## config.mk

```make
export PLATFORM = ihp-sg13g2
export DESIGN_NAME = bit8div_seq
export DESIGN_NICKNAME = d
export VERILOG_FILES = /design/src/rtl/bit8div_seq.sv
export SDC_FILE = /design/constraint.sdc
export NUM_CORES = 1
export LEC_CHECK = 0
export ABC_AREA = 1
export BUFFER_PORTS_ARGS = -buffer_cell sg13g2_buf_2
export CAP_MARGIN = 30
export CORE_MARGIN = 35
export CORE_UTILIZATION = 30
export CTS_CLUSTER_DIAMETER = 100
export DETAILED_ROUTE_END_ITERATION = 12
export GPL_TIMING_DRIVEN = 0
export PLACE_DENSITY_LB_ADDON = 0.25
export SETUP_SLACK_MARGIN = 0.02
export SYNTH_ARGS = -nofsm -noshare
export SYNTH_HDL_FRONTEND = slang
export SYNTH_SLANG_ARGS = --single-unit
```

## constraint.sdc

```tcl
create_clock -name clk -period 2.8 [get_ports clk]
set_input_delay 0.7 -clock clk [delete_from_list [all_inputs] [get_ports clk]]
set_output_delay 0.7 -clock clk [all_outputs]
set_load 0.01 [all_outputs]
```

## src/rtl/bit8div_seq.sv

```systemverilog
// bit8div_seq: sequential restoring divider, {dividend_h,dividend_l} / divisor.
// Produces a WIDTH-bit quotient and remainder after WIDTH shift/subtract steps.
// The flag bits are {rem==0, quot==0, overflow, div-by-zero}.
// Optional build macro DIV_SIGNED_EN: the operands are two's complement. The
// datapath divides magnitudes, and the signs are fixed up when the result is loaded.
// Without the macro, the block is purely unsigned and has no sign logic.
//
// Handshake: start is sampled only while the FSM is IDLE. The operands are
// latched on that edge, and later input changes are ignored. A start seen in
// any other state is dropped, not queued. busy is high in CHECK and RUN. done
// is high for exactly one cycle (DONE). quot/rem/flag are valid from that
// cycle and are held afterwards. The next start may arrive in the cycle right
// after done.
module bit8div_seq #(
  parameter int WIDTH = 8
) (
  input  logic             clk,
  input  logic             rst,
  input  logic             start,
  input  logic [WIDTH-1:0] dividend_h,
  input  logic [WIDTH-1:0] dividend_l,
  input  logic [WIDTH-1:0] divisor,
  output logic             busy,
  output logic             done,
  output logic [WIDTH-1:0] quot,
  output logic [WIDTH-1:0] rem,
  output logic [3:0]       flag,
  output logic [1:0]       dbg_state
);

  localparam int CW = (WIDTH > 1) ? $clog2(WIDTH) : 1;
  localparam logic [CW-1:0] LAST_STEP = CW'(WIDTH - 1);

  typedef enum logic [1:0] {
    S_IDLE  = 2'd0,
    S_CHECK = 2'd1,
    S_RUN   = 2'd2,
    S_DONE  = 2'd3
  } state_t;

  state_t state;
  state_t state_nxt;

  // Latched operands. In signed builds these hold magnitudes.
  logic [WIDTH-1:0] dvd_h_reg;
  logic [WIDTH-1:0] dvd_l_reg;
  logic [WIDTH-1:0] dvs_reg;

  // Partial remainder (one guard bit), quotient shift register, step count.
  logic [WIDTH:0]   r_reg;
  logic [WIDTH-1:0] q_reg;
  logic [CW-1:0]    step;

  // Single restoring step.
  logic [WIDTH:0]   r_sh;
  logic             r_ge;
  logic [WIDTH:0]   r_step;
  logic [WIDTH-1:0] q_step;

  // Early-out conditions and the result that is loaded on entry to DONE.
  logic             err_div0;
  logic             err_ovf;
  logic             last_step;
  logic [WIDTH-1:0] res_quot;
  logic [WIDTH-1:0] res_rem;
  logic             res_div0;
  logic             res_ovf;

  // Operand values to latch on start.
  logic [WIDTH-1:0] ld_h;
  logic [WIDTH-1:0] ld_l;
  logic [WIDTH-1:0] ld_d;

`ifdef DIV_SIGNED_EN
  localparam logic [WIDTH-1:0] HALF = {1'b1, {(WIDTH-1){1'b0}}};
  logic [2*WIDTH-1:0] dvd_full;
  logic [2*WIDTH-1:0] dvd_abs;
  logic               neg_q;
  logic               neg_r;

  // Magnitudes of the two's complement operands.
  always_comb begin
    dvd_full = {dividend_h, dividend_l};
    dvd_abs  = dvd_full[2*WIDTH-1] ? -dvd_full : dvd_full;
    ld_h     = dvd_abs[2*WIDTH-1:WIDTH];
    ld_l     = dvd_abs[WIDTH-1:0];
    ld_d     = divisor[WIDTH-1] ? -divisor : divisor;
  end
`else
  // Unsigned build: the operands are latched as-is.
  always_comb begin
    ld_h = dividend_h;
    ld_l = dividend_l;
    ld_d = divisor;
  end
`endif

  // State register; reset aborts any run in progress.
  always_ff @(posedge clk or posedge rst) begin
    if (rst) state <= S_IDLE;
    else     state <= state_nxt;
  end

  // Next-state logic.
  always_comb begin
    state_nxt = state;
    case (state)
      S_IDLE:  if (start) state_nxt = S_CHECK;
      S_CHECK: state_nxt = (err_div0 || err_ovf) ? S_DONE : S_RUN;
      S_RUN:   if (last_step) state_nxt = S_DONE;
      S_DONE:  state_nxt = S_IDLE;
      default: state_nxt = S_IDLE;
    endcase
  end

  // Status outputs, decoded from the state.
  always_comb begin
    busy      = (state == S_CHECK) || (state == S_RUN);
    done      = (state == S_DONE);
    dbg_state = state;
  end

  // One shift/compare/subtract step and the early-out checks.
  always_comb begin
    r_sh      = {r_reg[WIDTH-1:0], q_reg[WIDTH-1]};
    r_ge      = (r_sh >= {1'b0, dvs_reg});
    r_step    = r_ge ? (r_sh - {1'b0, dvs_reg}) : r_sh;
    q_step    = {q_reg[WIDTH-2:0], r_ge};
    err_div0  = (dvs_reg == '0);
    err_ovf   = (dvd_h_reg >= dvs_reg);
    last_step = (step == LAST_STEP);
  end

  // Result selection: an early-out error from CHECK, or the final RUN step.
  always_comb begin
    res_quot = q_step;
    res_rem  = r_step[WIDTH-1:0];
    res_div0 = 1'b0;
    res_ovf  = 1'b0;
    if (state == S_CHECK) begin
      res_quot = '1;
      res_rem  = '0;
      // Divide-by-zero wins over overflow; only one of the two is reported.
      if (err_div0) res_div0 = 1'b1;
      else          res_ovf  = 1'b1;
    end else begin
`ifdef DIV_SIGNED_EN
      // Apply the signs. A negative quotient may reach -2^(WIDTH-1).
      // A positive quotient must stay below 2^(WIDTH-1).
      if (neg_q) begin
        res_ovf  = (q_step > HALF);
        res_quot = -q_step;
      end else begin
        res_ovf  = q_step[WIDTH-1];
      end
      if (neg_r) res_rem = -r_step[WIDTH-1:0];
      if (res_ovf) begin
        res_quot = '1;
        res_rem  = '0;
      end
`endif
    end
  end

  // Datapath: latch on start, iterate in RUN, load the result on entry to DONE.
  always_ff @(posedge clk or posedge rst) begin
    if (rst) begin
      dvd_h_reg <= '0;
      dvd_l_reg <= '0;
      dvs_reg   <= '0;
      r_reg     <= '0;
      q_reg     <= '0;
      step      <= '0;
      quot      <= '0;
      rem       <= '0;
      flag      <= 4'b1100;
`ifdef DIV_SIGNED_EN
      neg_q     <= 1'b0;
      neg_r     <= 1'b0;
`endif
    end else begin
      case (state)
        S_IDLE: begin
          if (start) begin
            dvd_h_reg <= ld_h;
            dvd_l_reg <= ld_l;
            dvs_reg   <= ld_d;
            flag[1:0] <= 2'b00;
`ifdef DIV_SIGNED_EN
            neg_q     <= dividend_h[WIDTH-1] ^ divisor[WIDTH-1];
            neg_r     <= dividend_h[WIDTH-1];
`endif
          end
        end
        S_CHECK: begin
          r_reg <= {1'b0, dvd_h_reg};
          q_reg <= dvd_l_reg;
          step  <= '0;
          if (err_div0 || err_ovf) begin
            quot <= res_quot;
            rem  <= res_rem;
            flag <= {(res_rem == '0), (res_quot == '0), res_ovf, res_div0};
          end
        end
        S_RUN: begin
          r_reg <= r_step;
          q_reg <= q_step;
          step  <= step + CW'(1);
          if (last_step) begin
            quot <= res_quot;
            rem  <= res_rem;
            flag <= {(res_rem == '0), (res_quot == '0), res_ovf, res_div0};
          end
        end
        default: ;
      endcase
    end
  end

endmodule
```

## ihp-sg13g2_excerpts/config.mk

```make
# Some lines of ihp-sg13g2/config.mk
# A value set with ?= is a default, which the design's own settings replace.
export DONT_USE_CELLS += \
sg13g2_lgcp_1 \
sg13g2_sighold \
sg13g2_slgcp_1 \
sg13g2_dfrbp_2
export CORE_MARGIN ?= 17.5
export PLACE_DENSITY ?= 0.65
export MIN_ROUTING_LAYER    ?= Metal2
export MAX_ROUTING_LAYER    ?= Metal5
```

## ihp-sg13g2_excerpts/tech.lef

```lef
# Some lines of ihp-sg13g2/lef/sg13g2_tech.lef
LAYER Metal2
  TYPE ROUTING ;
  DIRECTION VERTICAL ;
  PITCH 0.48 ;
  WIDTH 0.20 ;
END Metal2
LAYER Metal3
  TYPE ROUTING ;
  DIRECTION HORIZONTAL ;
  PITCH 0.42 ;
  WIDTH 0.20 ;
END Metal3
LAYER Metal4
  TYPE ROUTING ;
  DIRECTION VERTICAL ;
  PITCH 0.48 ;
  WIDTH 0.20 ;
END Metal4
LAYER Metal5
  TYPE ROUTING ;
  DIRECTION HORIZONTAL ;
  PITCH 0.42 ;
  WIDTH 0.20 ;
END Metal5
# Some lines of ihp-sg13g2/lef/sg13g2_stdcell.lef
SITE CoreSite
  CLASS CORE ;
  SIZE 0.48 BY 3.78 ;
END CoreSite
```

## ihp-sg13g2_excerpts/setRC.tcl

```tcl
# Some lines of ihp-sg13g2/setRC.tcl
# kohm/um and pF/um, for estimates until the routed wires are extracted.
set_layer_rc -layer Metal2 -resistance 2.53519E-03 -capacitance 1.69121E-04
set_layer_rc -layer Metal3 -resistance 1.54329E-03 -capacitance 1.82832E-04
set_layer_rc -layer Metal4 -resistance 6.31424E-04 -capacitance 1.66454E-04
set_layer_rc -layer Metal5 -resistance 6.84051E-04 -capacitance 8.57431E-05
set_wire_rc -signal -resistance 2.07259E-03 -capacitance 1.73072E-04
set_wire_rc -clock -resistance 2.48603E-03 -capacitance 1.44812E-04
```

## ihp-sg13g2_excerpts/cells.lib

```liberty
/* Parts of the Liberty data used for synthesis and timing (excerpt, values as in the source). It
   holds, for a selection of cell families, the type with the most instances after synthesis of run
   1. Some cells of the worst setup path after synthesis of run 1 are included. Delay tables are
   given for some arcs of that path. Other cells, attributes and tables are omitted. */
/* ihp-sg13g2/lib/sg13g2_stdcell_typ_1p20V_25C.lib */
library (sg13g2_stdcell_typ_1p20V_25C) {
  delay_model : table_lookup;
  capacitive_load_unit (1,pf);
  leakage_power_unit : "1pW";
  time_unit : "1ns";
  voltage_unit : "1V";
  input_threshold_pct_fall : 50;
  input_threshold_pct_rise : 50;
  nom_temperature : 25;
  nom_voltage : 1.2;
  output_threshold_pct_fall : 50;
  output_threshold_pct_rise : 50;
  slew_lower_threshold_pct_fall : 20;
  slew_lower_threshold_pct_rise : 20;
  slew_upper_threshold_pct_fall : 80;
  slew_upper_threshold_pct_rise : 80;
  operating_conditions (sg13g2_stdcell_typ_1p20V_25C) {
    process : 1;
    temperature : 25;
    voltage : 1.2;
  }
  lu_table_template (TIMING_DELAY_7x7ds1) {
    variable_1 : input_net_transition;
    variable_2 : total_output_net_capacitance;
  }
  cell (sg13g2_dfrbpq_1) {
    area : 48.9888;
    cell_leakage_power : 510.516;
    pin (Q) {
      direction : "output";
      function : "IQ";
      timing () {
        related_pin : "CLK";
        timing_sense : non_unate;
        timing_type : rising_edge;
        cell_rise (TIMING_DELAY_7x7ds1) {
          index_1 ("0.0186, 0.0966, 0.174, 0.3294, 0.6408, 1.263, 2.5074");
          index_2 ("0.001, 0.0234, 0.039, 0.0648, 0.108, 0.18, 0.3");
          values ( \
            "0.156312, 0.221556, 0.264872, 0.336742, 0.456284, 0.655461, 0.98727", \
            "0.193883, 0.259702, 0.303134, 0.374646, 0.494267, 0.693571, 1.02603", \
            "0.219552, 0.28525, 0.328671, 0.400172, 0.519756, 0.718981, 1.05283", \
            "0.258003, 0.323679, 0.367198, 0.438686, 0.558207, 0.75734, 1.0894", \
            "0.313349, 0.378983, 0.422406, 0.494019, 0.613563, 0.812697, 1.14462", \
            "0.389671, 0.455303, 0.498808, 0.570266, 0.689911, 0.889149, 1.22102", \
            "0.492522, 0.55849, 0.601935, 0.673454, 0.793027, 0.992345, 1.32417" \
          );
        }
      }
    }
    pin (CLK) {
      direction : "input";
      capacitance : 0.00276968;
    }
    pin (D) {
      direction : "input";
      capacitance : 0.00141962;
    }
    pin (RESET_B) {
      direction : "input";
      capacitance : 0.00508666;
    }
    ff (IQ,IQN) {
      clear : "RESET_B'";
      clocked_on : "CLK";
      next_state : "D";
    }
  }
  cell (sg13g2_inv_1) {
    area : 5.4432;
    cell_leakage_power : 63.0032;
    pin (Y) {
      direction : "output";
      function : "!(A)";
    }
    pin (A) {
      direction : "input";
      capacitance : 0.00286745;
    }
  }
  cell (sg13g2_nand2_1) {
    area : 7.2576;
    cell_leakage_power : 81.2456;
    pin (Y) {
      direction : "output";
      function : "!(A*B)";
    }
    pin (A) {
      direction : "input";
      capacitance : 0.00288593;
    }
    pin (B) {
      direction : "input";
      capacitance : 0.00297812;
    }
  }
  cell (sg13g2_nor2_1) {
    area : 7.2576;
    cell_leakage_power : 82.9235;
    pin (Y) {
      direction : "output";
      function : "!(A+B)";
      timing () {
        related_pin : "B";
        timing_sense : negative_unate;
        timing_type : combinational;
        cell_rise (TIMING_DELAY_7x7ds1) {
          index_1 ("0.0186, 0.0966, 0.174, 0.3294, 0.6408, 1.263, 2.5074");
          index_2 ("0.001, 0.0234, 0.039, 0.0648, 0.108, 0.18, 0.3");
          values ( \
            "0.0354437, 0.167884, 0.257977, 0.406183, 0.654438, 1.06774, 1.75696", \
            "0.0583183, 0.203188, 0.293381, 0.442158, 0.690831, 1.10461, 1.79402", \
            "0.0706742, 0.236449, 0.327929, 0.476635, 0.725244, 1.14, 1.82824", \
            "0.0875366, 0.294866, 0.395804, 0.54924, 0.798443, 1.21217, 1.90141", \
            "0.110238, 0.382659, 0.507416, 0.682432, 0.944948, 1.36212, 2.05097", \
            "0.139966, 0.503209, 0.664244, 0.885028, 1.19355, 1.64636, 2.34522", \
            "0.178398, 0.659607, 0.878351, 1.16965, 1.5666, 2.11326, 2.89652" \
          );
        }
      }
    }
    pin (A) {
      direction : "input";
      capacitance : 0.00304068;
    }
    pin (B) {
      direction : "input";
      capacitance : 0.00291906;
    }
  }
}
```

## Cells and area after synthesis of run 1, for the excerpt's cell types

Cells by type:

| library cell | count | total area (um^2) |
|---|---|---|
| dfrbpq_1 | 65 | 3184.3 |
| inv_1 | 47 | 255.8 |
| nand2_1 | 35 | 254.0 |
| nor2_1 | 29 | 210.5 |
| types not in the excerpt (24) | 168 | 1824.3 |
| total | 344 | 5728.9 |

## Slew, load and delay along the worst setup path after synthesis of run 1

No wires, ideal clock.

| start of the path | value |
|---|---|
| kind | register to output |
| launch clock arrival | 0.0000 ns |

Arc by arc:

| library cell | pins | edges | input slew (ns) | load capacitance (pF) | arc delay (ns) | arrival at the output (ns) |
|---|---|---|---|---|---|---|
| dfrbpq_1 | CLK->Q | rise->rise | 0.0000 | 0.0276 | 0.2242 | 0.2242 |
| inv_1 | A->Y | rise->fall | 0.1200 | 0.0028 | 0.0500 | 0.2741 |
| nor2_1 | B->Y | fall->rise | 0.0339 | 0.0114 | 0.1024 | 0.3765 |
| buf_1 | A->X | rise->rise | 0.1144 | 0.0302 | 0.1731 | 0.5496 |
| nor2_1 | B->Y | rise->fall | 0.1314 | 0.0050 | 0.0640 | 0.6136 |
| inv_1 | A->Y | fall->rise | 0.0492 | 0.0058 | 0.0439 | 0.6575 |
| buf_1 | A->X | rise->rise | 0.0376 | 0.0412 | 0.1733 | 0.8308 |

| end of the path | value |
|---|---|
| arrival time | 0.8308 ns |
| required time | 2.1000 ns |
| slack | 1.2692 ns |

==> results of run 1 <==
[worst paths after layout]
kind | from | end | cells after the start
setup / recovery | dbg_state[0] | busy | 8
hold / removal | quot[5] | quot[5] | 2
setup reg to reg | dbg_state[1] | quot[3] | 11
hold reg to reg | quot[5] | quot[5] | 2
max in group asynchronous | rst | dvd_h_reg[1] | 5
min in group asynchronous | rst | step[2] | 3
[layout by cell type, fill, tap and decap left out]
cell	instances
sg13g2_a21o_1	4
sg13g2_a21oi_2	2
sg13g2_nand4_1	3
sg13g2_nor2b_1	3
sg13g2_xor2_1	1
sg13g2_buf_2	50
sg13g2_nand2b_2	1
sg13g2_a21oi_1	21
sg13g2_xnor2_1	8
sg13g2_dfrbpq_1	65
sg13g2_inv_2	1
sg13g2_inv_1	62
sg13g2_a22oi_1	25
sg13g2_nor3_1	1
sg13g2_mux2_1	15
sg13g2_nor2_2	1
sg13g2_buf_8	16
sg13g2_nand2_2	12
sg13g2_buf_4	2
sg13g2_inv_4	2
sg13g2_nor4_1	1
sg13g2_nand3_1	25
sg13g2_nand3b_1	1
sg13g2_buf_1	36
sg13g2_o21ai_1	23
sg13g2_nand2_1	35
sg13g2_nor2_1	29
sg13g2_nand2b_1	3
sg13g2_nor2b_2	1
sg13g2_nor3_2	2
[layer usage]
metal	share of wire	global-route usage	vias to the layer above	routed length (um)
Metal3	0.49	0.07536	34	6471
Metal4	0.017	0	0	223
Metal5	0	0	-	0
Metal2	0.49	0.09524	1192	6431
Metal1	-	-	1402	-
[through the flow]
| stage | hold slack, ns | utilization | area (um^2) |
|---|---|---|---|
| 2_1_floorplan | 0.2720 | - | 5730 |
| 3_3_place_gp | 0.2805 | 0.3393 | 6183 |
| 3_5_place_dp | 0.2824 | 0.3492 | 6365 |
| 4_1_cts | 0.2930 | 0.3752 | 6838 |
| 5_1_grt | 0.3042 | 0.3752 | 6838 |
| 6_report | 0.2882 | 0.3752 | 6838 |
[power by group through the flow]
stage | registers (W) | clock network, W | logic, W
after floorplan | 0.00199 | 0 | 0.00104
after global placement | 0.00203 | 0 | 0.00146
after detailed placement | 0.00203 | 0 | 0.00154
after CTS | 0.00202 | 0.000745 | 0.00154
after global routing | 0.00205 | 0.000788 | 0.00172
final | 0.00201 | 0.000732 | 0.00152
[final cells by class]
type                       count  share of cell area
clock buffer                  17             0.05731
buffer                        12             0.01380
multi-input combinational    217              0.3168
sequential                    65              0.4656
clock inverter                15             0.01194
inverter                      50             0.04166
timing repair buffer          75             0.09286
[cell families (layout without fill, tap and decap cells)]
group	count (synthesis)	in the layout
and+or+nand+nor	118	118
AOI/OAI and AO/OA	75	75
DFF	65	65
buffers and inverters	62	169
muxes	15	15
xor gates and xnor gates	9	9
[worst min-delay path, delay by kind of cell, from the launching register on]
family | cells | cell delay, ns
AO/OA/AOI/OAI | 1 | 0.05
buffers and inverters | 1 | 0.03
flip-flops | 1 | 0.18
==> flow_summary.yaml, run 1 <==
detailed_routing:
  antenna_left: 0
  wire_per_inst_um: 29.10
  dr.first_iter.drc_count: 126
  detailroute.via_count: 2628
  drt-pass1-iter-count: 4
  drc: 0
  detailed_route_vias_per_instance: 5.827
  wirelength_um: 13130
clock_network:
  cts_tree: "done"
  worstSkewPairLatency_ns: 0.33
  post_cts_resize_count: 0
  cts_hold_repair.buffers: 0
  postCtsSetupRepairBufs: 0
  clock_pin_slew_worst_setup_and_hold_paths_ns: 0.03
  inserted_clock_buffers: 17
  cts.sink_count: 65
  cts.htree.levels: 4
  maximum_buffer_depth_of_the_clock_tree: 2
  cts.root.buffer_cell: "sg13g2_buf_4"
power_and_ir_drop:
  internal-power_w: 0.002878
  power_switching_w: 0.001385
  clockPowerShare: 0.172
  cellLeakagePower_nw: 740.0
  seq_power_share: 0.472
  total_design_power_w: 0.004263
  comb_power_share: 0.357
  switching_share: 0.3249
  worst_vdd_drop_mv: 11.32
  power_density_mw_per_mm2: 623.4
grt:
  overflow: 0
  grt_first_pass_wirelength_um: 20130
  grt_antenna_before_repair: 0
  grt_start_max_net_pins: 17
  grt_usage: 0.04220
  first_global_vias: 2896
yosys:
  netlist-cell-type-count: 28
  yosys.area_share.simple: 0.1767
  synth_comb_area_leader: "simple AND/OR/NAND/NOR gates"
  yosysWarningCount: 1
  netlist_area_mm2: 0.005730
  synth_commonest_cells: "sg13g2_dfrbpq_1 (65), sg13g2_inv_1 (47), sg13g2_nand2_1 (35), sg13g2_nor2_1 (29)"
  synth_sequential_area_ratio: 0.5558
  synth_fp_nets: 371
  dominantRegCellSynth: "sg13g2_dfrbpq_1"
  synth_most_common_cell: "sg13g2_dfrbpq_1"
  synth-compound-area-share: 0.1310
  postSynthRegisterBits: 65
  post-synth-top-area-fraction: 0.5558
  synth_xor_area_frac: 0.02280
  yosysTopAreaCell: "sg13g2_dfrbpq_1"
  synth_area_leaders: "sg13g2_dfrbpq_1 (56%), sg13g2_mux2_1 (4.8%), sg13g2_a22oi_1 (4.7%)"
  post_synth.cell_area_avg_um2: 16.66
  share_of_cell_area_taken_by_muxes_after_synthesis: 0.04751
  post_synth_inst_count: 344
die:
  well_tap_count: 0
  coreArea_mm2: 0.01823
  die_w_um: 208.2
  floorplan.die_area_mm2: 0.04335
  standard_cell_rows: 35
  floorplan.initialDensity: 0.3144
  ios: 51
  die_height_um: 208.2
critical_path:
  critPathMaxStageDelay_ns: 0.25
  crit_buf_inv: 6
  cp-end-kind: "output pin"
  flop2flop_setup_slack_ns: 0.93
  start_kind: "register"
  critPathSlowestCell: "sg13g2_dfrbpq_1"
  crit_family: "buffers and inverters"
  worstSetupPathType: "register to output pin"
  timing.critical_path.mode_cell: "sg13g2_buf_1"
  cp.arrival_ns: 1.47
  worst_path_cell_chain: "inv_1 > nor2_1 > buf_1 > buf_1 > nor2_1 > inv_1 > buf_1 > buf_2"
  critical_path_required_ns: 2.10
  worst_path_fanout_max: 8
sta:
  finalMaxSlewViolations: 0
  post_route_setup_tns_ns: 0
  grt_setup_unrepaired: "no"
  max_freq_ghz: 0.4606
  finalCritPeriodShare: 0.7755
  finalSetupViolCount: 0
  timing.max_slew.rel_slack: 0.8922
  timing_worst_slew_pin_value_ns: 0.2703
  setup_ws_ns: 0.6287
  final_critical_path_time_including_i_o_delays_and_setup_ns: 2.171
  fanout_violations: 1
  skew_ns: 0.004675
  timing.final.hold_violations: 0
placement:
  pre_cts_ws_ns: 0.9198
  numPortBuffers: 50
  gp_routability_congestion: 0.5027
  hpwlAfterDp_um: 10590
  numPlacedInstances: 419
worst_hold_path:
  worst_hold_path_type: "register to register"
run_status:
  run_status: "complete, but fails checks"
  violations: "max-fanout violations"
final_layout:
  nets: 465
  fillCellCount: 1200
  antenna_cells_inserted: 0
  area_delta_synth_final_pct: 19.35
  final_cells: 451
  multi_input_combinational_cell_area_mm2: 0.002166
  drive_above_1_share: 0.1996
  area.sequential_mm2: 0.003184
flow_run:
  max_cap_violations: 0
Note: power is estimated with default switching activity, not from simulation.
==> inputs of run 2 (changes only) <==
==> constraint.sdc (replaced) <==
create_clock -name clk -period 2.2 [get_ports clk]
set_input_delay 0.55 -clock clk [delete_from_list [all_inputs] [get_ports clk]]
set_output_delay 0.55 -clock clk [all_outputs]
set_load 0.01 [all_outputs]
==> flow_summary.yaml, run 2 (synthesized netlist as in run 1, its figures left out) <==
die:
  standard_cell_rows: 35
  floorplan.die_area_mm2: 0.04335
  die_height_um: 208.2
  well_tap_count: 0
  die_w_um: 208.2
  coreArea_mm2: 0.01823
  floorplan.initialDensity: 0.3144
  ios: 51
placement:
  numPortBuffers: 50
  hpwlAfterDp_um: 10590
  gp_routability_congestion: 0.5027
  numPlacedInstances: 419
  postPlaceCellArea_mm2: 0.006365
run_status:
  run_status: "complete, but fails checks"
  violations: "max-fanout violations"
grt:
  gr_util_metal4: 0
  metal2_usage: 0.09524
  grtUsagemetal3: 0.07536
  grt_antenna_before_repair: 0
  grt_usage: 0.04220
  overflow: 0
  first_global_vias: 2896
  gr-max-usage-layer: "Metal2"
  grt_start_max_net_pins: 17
  grt_first_pass_wirelength_um: 20130
power_and_ir_drop:
  cellLeakagePower_nw: 740.1
  switching_share: 0.3245
  total_design_power_w: 0.005425
  internal-power_w: 0.003664
  power_density_mw_per_mm2: 793.1
  clockPowerShare: 0.171
  comb_power_share: 0.356
  seq_power_share: 0.472
  worst_vdd_drop_mv: 14.33
  power_switching_w: 0.001760
detailed_routing:
  wire_per_inst_um: 29.11
  dr.first_iter.drc_count: 126
  drc: 0
  antenna_left: 0
  detailed_route_vias_per_instance: 5.823
  drt-pass1-iter-count: 4
  detailroute.via_count: 2626
  wirelength_um: 13130
sta:
  finalSetupViolCount: 0
  timing.max_slew.rel_slack: 0.8928
  timing_worst_slew_pin_value_ns: 0.2689
  finalMaxSlewViolations: 0
  max_freq_ghz: 0.5137
  fanout_violations: 1
  finalCritPeriodShare: 0.8849
  final_critical_path_time_including_i_o_delays_and_setup_ns: 1.947
  grt_setup_unrepaired: "no"
  timing.final.hold_violations: 0
  skew_ns: 0.004813
clock_network:
  maximum_buffer_depth_of_the_clock_tree: 2
  cts_tree: "done"
  inserted_clock_buffers: 17
  cts.htree.levels: 4
  cts.sink_count: 65
  cts_hold_repair.buffers: 0
  worstSkewPairLatency_ns: 0.33
  cts.root.buffer_cell: "sg13g2_buf_4"
  clock_pin_slew_worst_setup_and_hold_paths_ns: 0.03
critical_path:
  cp-end-kind: "output pin"
  critPathSlowestCell: "sg13g2_dfrbpq_1"
  cp.arrival_ns: 1.40
  worstSetupPathType: "register to output pin"
  worst_path_cell_chain: "inv_1 > nor2_1 > buf_1 > buf_2 > nor2_1 > inv_1 > buf_1 > buf_2"
  crit_family: "buffers and inverters"
  start_kind: "register"
  critical_path_required_ns: 1.65
  worst_path_fanout_max: 8
  crit_buf_inv: 6
  critPathMaxStageDelay_ns: 0.25
final_layout:
  core_occupancy_in_the_finished_layout: 0.3753
  layout.cells.most_common: "sg13g2_dfrbpq_1"
  finish.instance_area_mm2: 0.006840
  fillCellCount: 1200
  area_delta_synth_final_pct: 19.38
  final_cells: 451
  top_library_cells_by_usage_in_the_layout_fill_and_taps_aside: "sg13g2_dfrbpq_1 (65), sg13g2_inv_1 (62), sg13g2_buf_2 (51)"
  drive_above_1_share: 0.2018
  antenna_cells_inserted: 0
  nets: 465
flow_run:
  max_cap_violations: 0
worst_hold_path:
  worst_hold_path_type: "register to register"
[run 2: cell types whose count changed in the layout (fill, tap and decap cells not counted)]
cell,before,now
sg13g2_buf_2,50,51
sg13g2_buf_1,36,35
[run 2: worst paths after layout]
path / to / from / cells past startpoint / slack [ns]
setup / recovery: busy / dbg_state[0] / 8 / 0.25
max in group asynchronous: dvs_reg[3] / rst / 5 / 1.04
hold / removal: quot[5] / quot[5] / 2 / 0.29
min in group asynchronous: step[2] / rst / 3 / 0.63
setup reg to reg: quot[3] / dbg_state[1] / 11 / 0.33
hold reg to reg: quot[5] / quot[5] / 2 / 0.29
[run 2: worst reg2reg max path, stage delays in order (launching register included)]
cell and delay [ns]:
sg13g2_dfrbpq_1 0.23, sg13g2_inv_1 0.06, sg13g2_nor2_2 0.11, sg13g2_buf_1 0.20, sg13g2_inv_1 0.16, sg13g2_nor3_2 0.25, sg13g2_inv_1 0.15, sg13g2_nand2_1 0.16
sg13g2_inv_1 0.07, sg13g2_buf_1 0.10, sg13g2_buf_1 0.15, sg13g2_a22oi_1 0.10
[run 2: timing repair]
action | 4_1_cts | 5_1_grt
endpoints found under the setup margin | 0 | 1
resized for setup | 0 | 1
setup buffers | 0 | 0
endpoints found under the hold margin | 0 | 0
[run 2: final cells by class]
cell class | count | area, um^2 | share of cell area
clock buffer | 17 | 391.9 | 0.05729
clock inverter | 15 | 81.65 | 0.01194
multi-input combinational | 217 | 2166 | 0.3167
timing repair buffer | 75 | 636.9 | 0.09310
sequential | 65 | 3184 | 0.4655
buffer | 12 | 94.35 | 0.01379
inverter | 50 | 284.9 | 0.04164
[run 2: per-layer routing]
layer | vias to the layer above | wire length (um)
Metal1 | 1401 | -
Metal2 | 1185 | 6461
Metal3 | 40 | 6484
Metal4 | 0 | 182
Metal5 | - | 0
[run 2: power by group through the flow]
| stage | Clock (W) | Sequential (W) | Combinational, W |
|---|---|---|---|
| global route | 0.00100 | 0.00261 | 0.00220 |
| CTS | 0.000949 | 0.00257 | 0.00196 |
| floorplan | 0 | 0.00254 | 0.00132 |
| global placement | 0 | 0.00258 | 0.00185 |
| detailed placement | 0 | 0.00258 | 0.00196 |
| finish | 0.000929 | 0.00256 | 0.00193 |
[run 2: per-stage QoR]
stage / hold slack [ns] / setup TNS, ns / setup WS (ns)
final: 0.2882 / 0 / 0.2533
after CTS: 0.2930 / 0 / 0.1400
after global routing: 0.3042 / 0 / 0.08682
after detailed placement: 0.2824 / 0 / 0.3198
after floorplan: 0.2720 / 0 / 0.3045
after global placement: 0.2805 / -14.36 / -0.2337
==> inputs of run 3 (changes only) <==
--- a/config.mk
+++ b/config.mk
@@ -9,7 +9,7 @@
 export BUFFER_PORTS_ARGS = -buffer_cell sg13g2_buf_2
 export CAP_MARGIN = 30
 export CORE_MARGIN = 35
-export CORE_UTILIZATION = 30
+export CORE_UTILIZATION = 57
 export CTS_CLUSTER_DIAMETER = 100
 export DETAILED_ROUTE_END_ITERATION = 12
 export GPL_TIMING_DRIVEN = 0
==> flow_summary.yaml, run 3 (synthesized netlist as in run 1, its figures left out) <==
final_layout:
  multi_input_combinational_cell_area_mm2: 0.002166
  nets: 466
  fillCellCount: 448
  antenna_cells_inserted: 0
  final_cells: 452
  area.sequential_mm2: 0.003184
  area_delta_synth_final_pct: 19.47
  finish.instance_area_mm2: 0.006846
  top_library_cells_by_usage_in_the_layout_fill_and_taps_aside: "sg13g2_dfrbpq_1 (65), sg13g2_inv_1 (62), sg13g2_buf_2 (50)"
  layout.cells.most_common: "sg13g2_dfrbpq_1"
  drive_above_1_share: 0.1991
critical_path:
  cp-end-kind: "output pin"
  worst_path_fanout_max: 8
  worstSetupPathType: "register to output pin"
  r2r_cells: 19
  flop2flop_setup_slack_ns: 0.30
  start_kind: "register"
  cp.arrival_ns: 1.47
  worst_r2r_startpoint: "r_reg[0]"
  worstReg2RegEnd: "flag[3]"
  critical_path_required_ns: 1.65
  setup.worst_path.start: "dbg_state[0]"
worst_hold_path:
  hold_path.startpoint: "quot[3]"
  min_to: "quot[3]"
  worst_hold_path.num_cells: 2
  worst_hold_path_type: "register to register"
clock_network:
  post_cts_resize_count: 0
  cts.htree.levels: 4
  clock_pin_slew_worst_setup_and_hold_paths_ns: 0.03
  cts.sink_count: 65
  cts.root.buffer_cell: "sg13g2_buf_4"
  maximum_buffer_depth_of_the_clock_tree: 2
  worstSkewPairLatency_ns: 0.33
  postCtsSetupRepairBufs: 0
  cts_tree: "done"
  cts_hold_repair.buffers: 0
  inserted_clock_buffers: 17
grt:
  first_global_vias: 2733
  grt_usage: 0.05810
  grt_antenna_before_repair: 0
  grt_first_pass_wirelength_um: 18650
  overflow: 0
  grt_start_max_net_pins: 17
power_and_ir_drop:
  power_switching_w: 0.001740
  cellLeakagePower_nw: 202.9
  comb_power_share: 0.356
  worst_vdd_drop_mv: 6.037
  seq_power_share: 0.476
  internal-power_w: 0.003663
  switching_share: 0.3221
  clockPowerShare: 0.169
  power_density_mw_per_mm2: 789.3
sta:
  finalSetupViolCount: 0
  skew_ns: 0.003822
  grt_setup_unrepaired: "no"
  timing.max_slew.rel_slack: 0.8917
  finalMaxSlewViolations: 0
  timing.final.hold_violations: 0
  post_route_setup_tns_ns: 0
  max_freq_ghz: 0.4950
  fanout_violations: 1
  setup_ws_ns: 0.1800
  timing_worst_slew_pin_value_ns: 0.2716
  finalCritPeriodShare: 0.9182
  final_critical_path_time_including_i_o_delays_and_setup_ns: 2.020
flow_run:
  max_cap_violations: 0
placement:
  numPortBuffers: 50
  numPlacedInstances: 420
  pre_cts_ws_ns: 0.3168
  postPlaceCellArea_mm2: 0.006372
  gp_routability_congestion: 0.5051
  hpwlAfterDp_um: 9763
run_status:
  run_status: "complete, but fails checks"
  violations: "max-fanout violations"
detailed_routing:
  wirelength_um: 12140
  detailroute.via_count: 2716
  dr.first_iter.drc_count: 162
  drt-pass1-iter-count: 4
  antenna_left: 0
  detailed_route_vias_per_instance: 6.009
  wire_per_inst_um: 26.85
  drc: 0
die:
  coreArea_mm2: 0.009435
  standard_cell_rows: 25
  ios: 51
  well_tap_count: 0
  die_w_um: 170.3
  die_height_um: 170.3
  floorplan.die_area_mm2: 0.02899
  floorplan.initialDensity: 0.6073
-- run 3: changes by cell type in the layout (fill, tap and decap cells not counted), sizes merged --
cell	delta
buf	+1
-- run 3: layer usage --
metal   global-route usage  wire (um)  vias to the layer above
Metal5                   0         62                        -
Metal4                   0        449                        6
Metal3             0.09938       5710                       78
Metal2              0.1367       5915                     1224
Metal1                   -          -                     1408
-- run 3: how the worst max path moves through the flow --
stage               slack (ns)            to  depth (start not counted)
finish                    0.18          busy                          8
global route              0.03          busy                          8
CTS                       0.15          busy                          8
detailed placement        0.32       flag[3]                         19
global placement         -0.12        rem[7]                          2
floorplan                 0.30  dbg_state[0]                          1
-- run 3: layout make-up --
| class | instances | area share |
|---|---|---|
| clock inverters | 15 | 0.01193 |
| inverters | 50 | 0.04161 |
| repair buffers | 76 | 0.09382 |
| plain buffers | 12 | 0.01378 |
| multi-input cells | 217 | 0.3165 |
| clock buffers | 17 | 0.05725 |
| flip-flops and latches | 65 | 0.4651 |
-- run 3: metrics by stage --
step | total power [W] | util | hold slack, ns
3_5_place_dp | 0.004512 | 0.6754 | 0.2817
3_3_place_gp | 0.004351 | 0.6554 | 0.2805
4_1_cts | 0.005436 | 0.7256 | 0.2921
2_1_floorplan | 0.003854 | - | 0.2720
5_1_grt | 0.005734 | 0.7256 | 0.3014
6_report | 0.005403 | 0.7256 | 0.2905
-- run 3: power by group through the flow --
stage	Sequential (W)	Combinational, W	Clock, W
2_1_floorplan	0.00254	0.00132	0
3_3_place_gp	0.00257	0.00178	0
3_5_place_dp	0.00258	0.00193	0
4_1_cts	0.00257	0.00194	0.000927
5_1_grt	0.00261	0.00215	0.000976
6_report	0.00257	0.00192	0.000911
-- run 3: critical path: stages, from the launching register on --
cell	delay, ns
sg13g2_dfrbpq_1	0.25
sg13g2_inv_1	0.05
sg13g2_nor2_1	0.14
sg13g2_buf_1	0.14
sg13g2_buf_1	0.19
sg13g2_nor2_1	0.08
sg13g2_inv_1	0.06
sg13g2_buf_1	0.13
sg13g2_buf_2	0.12
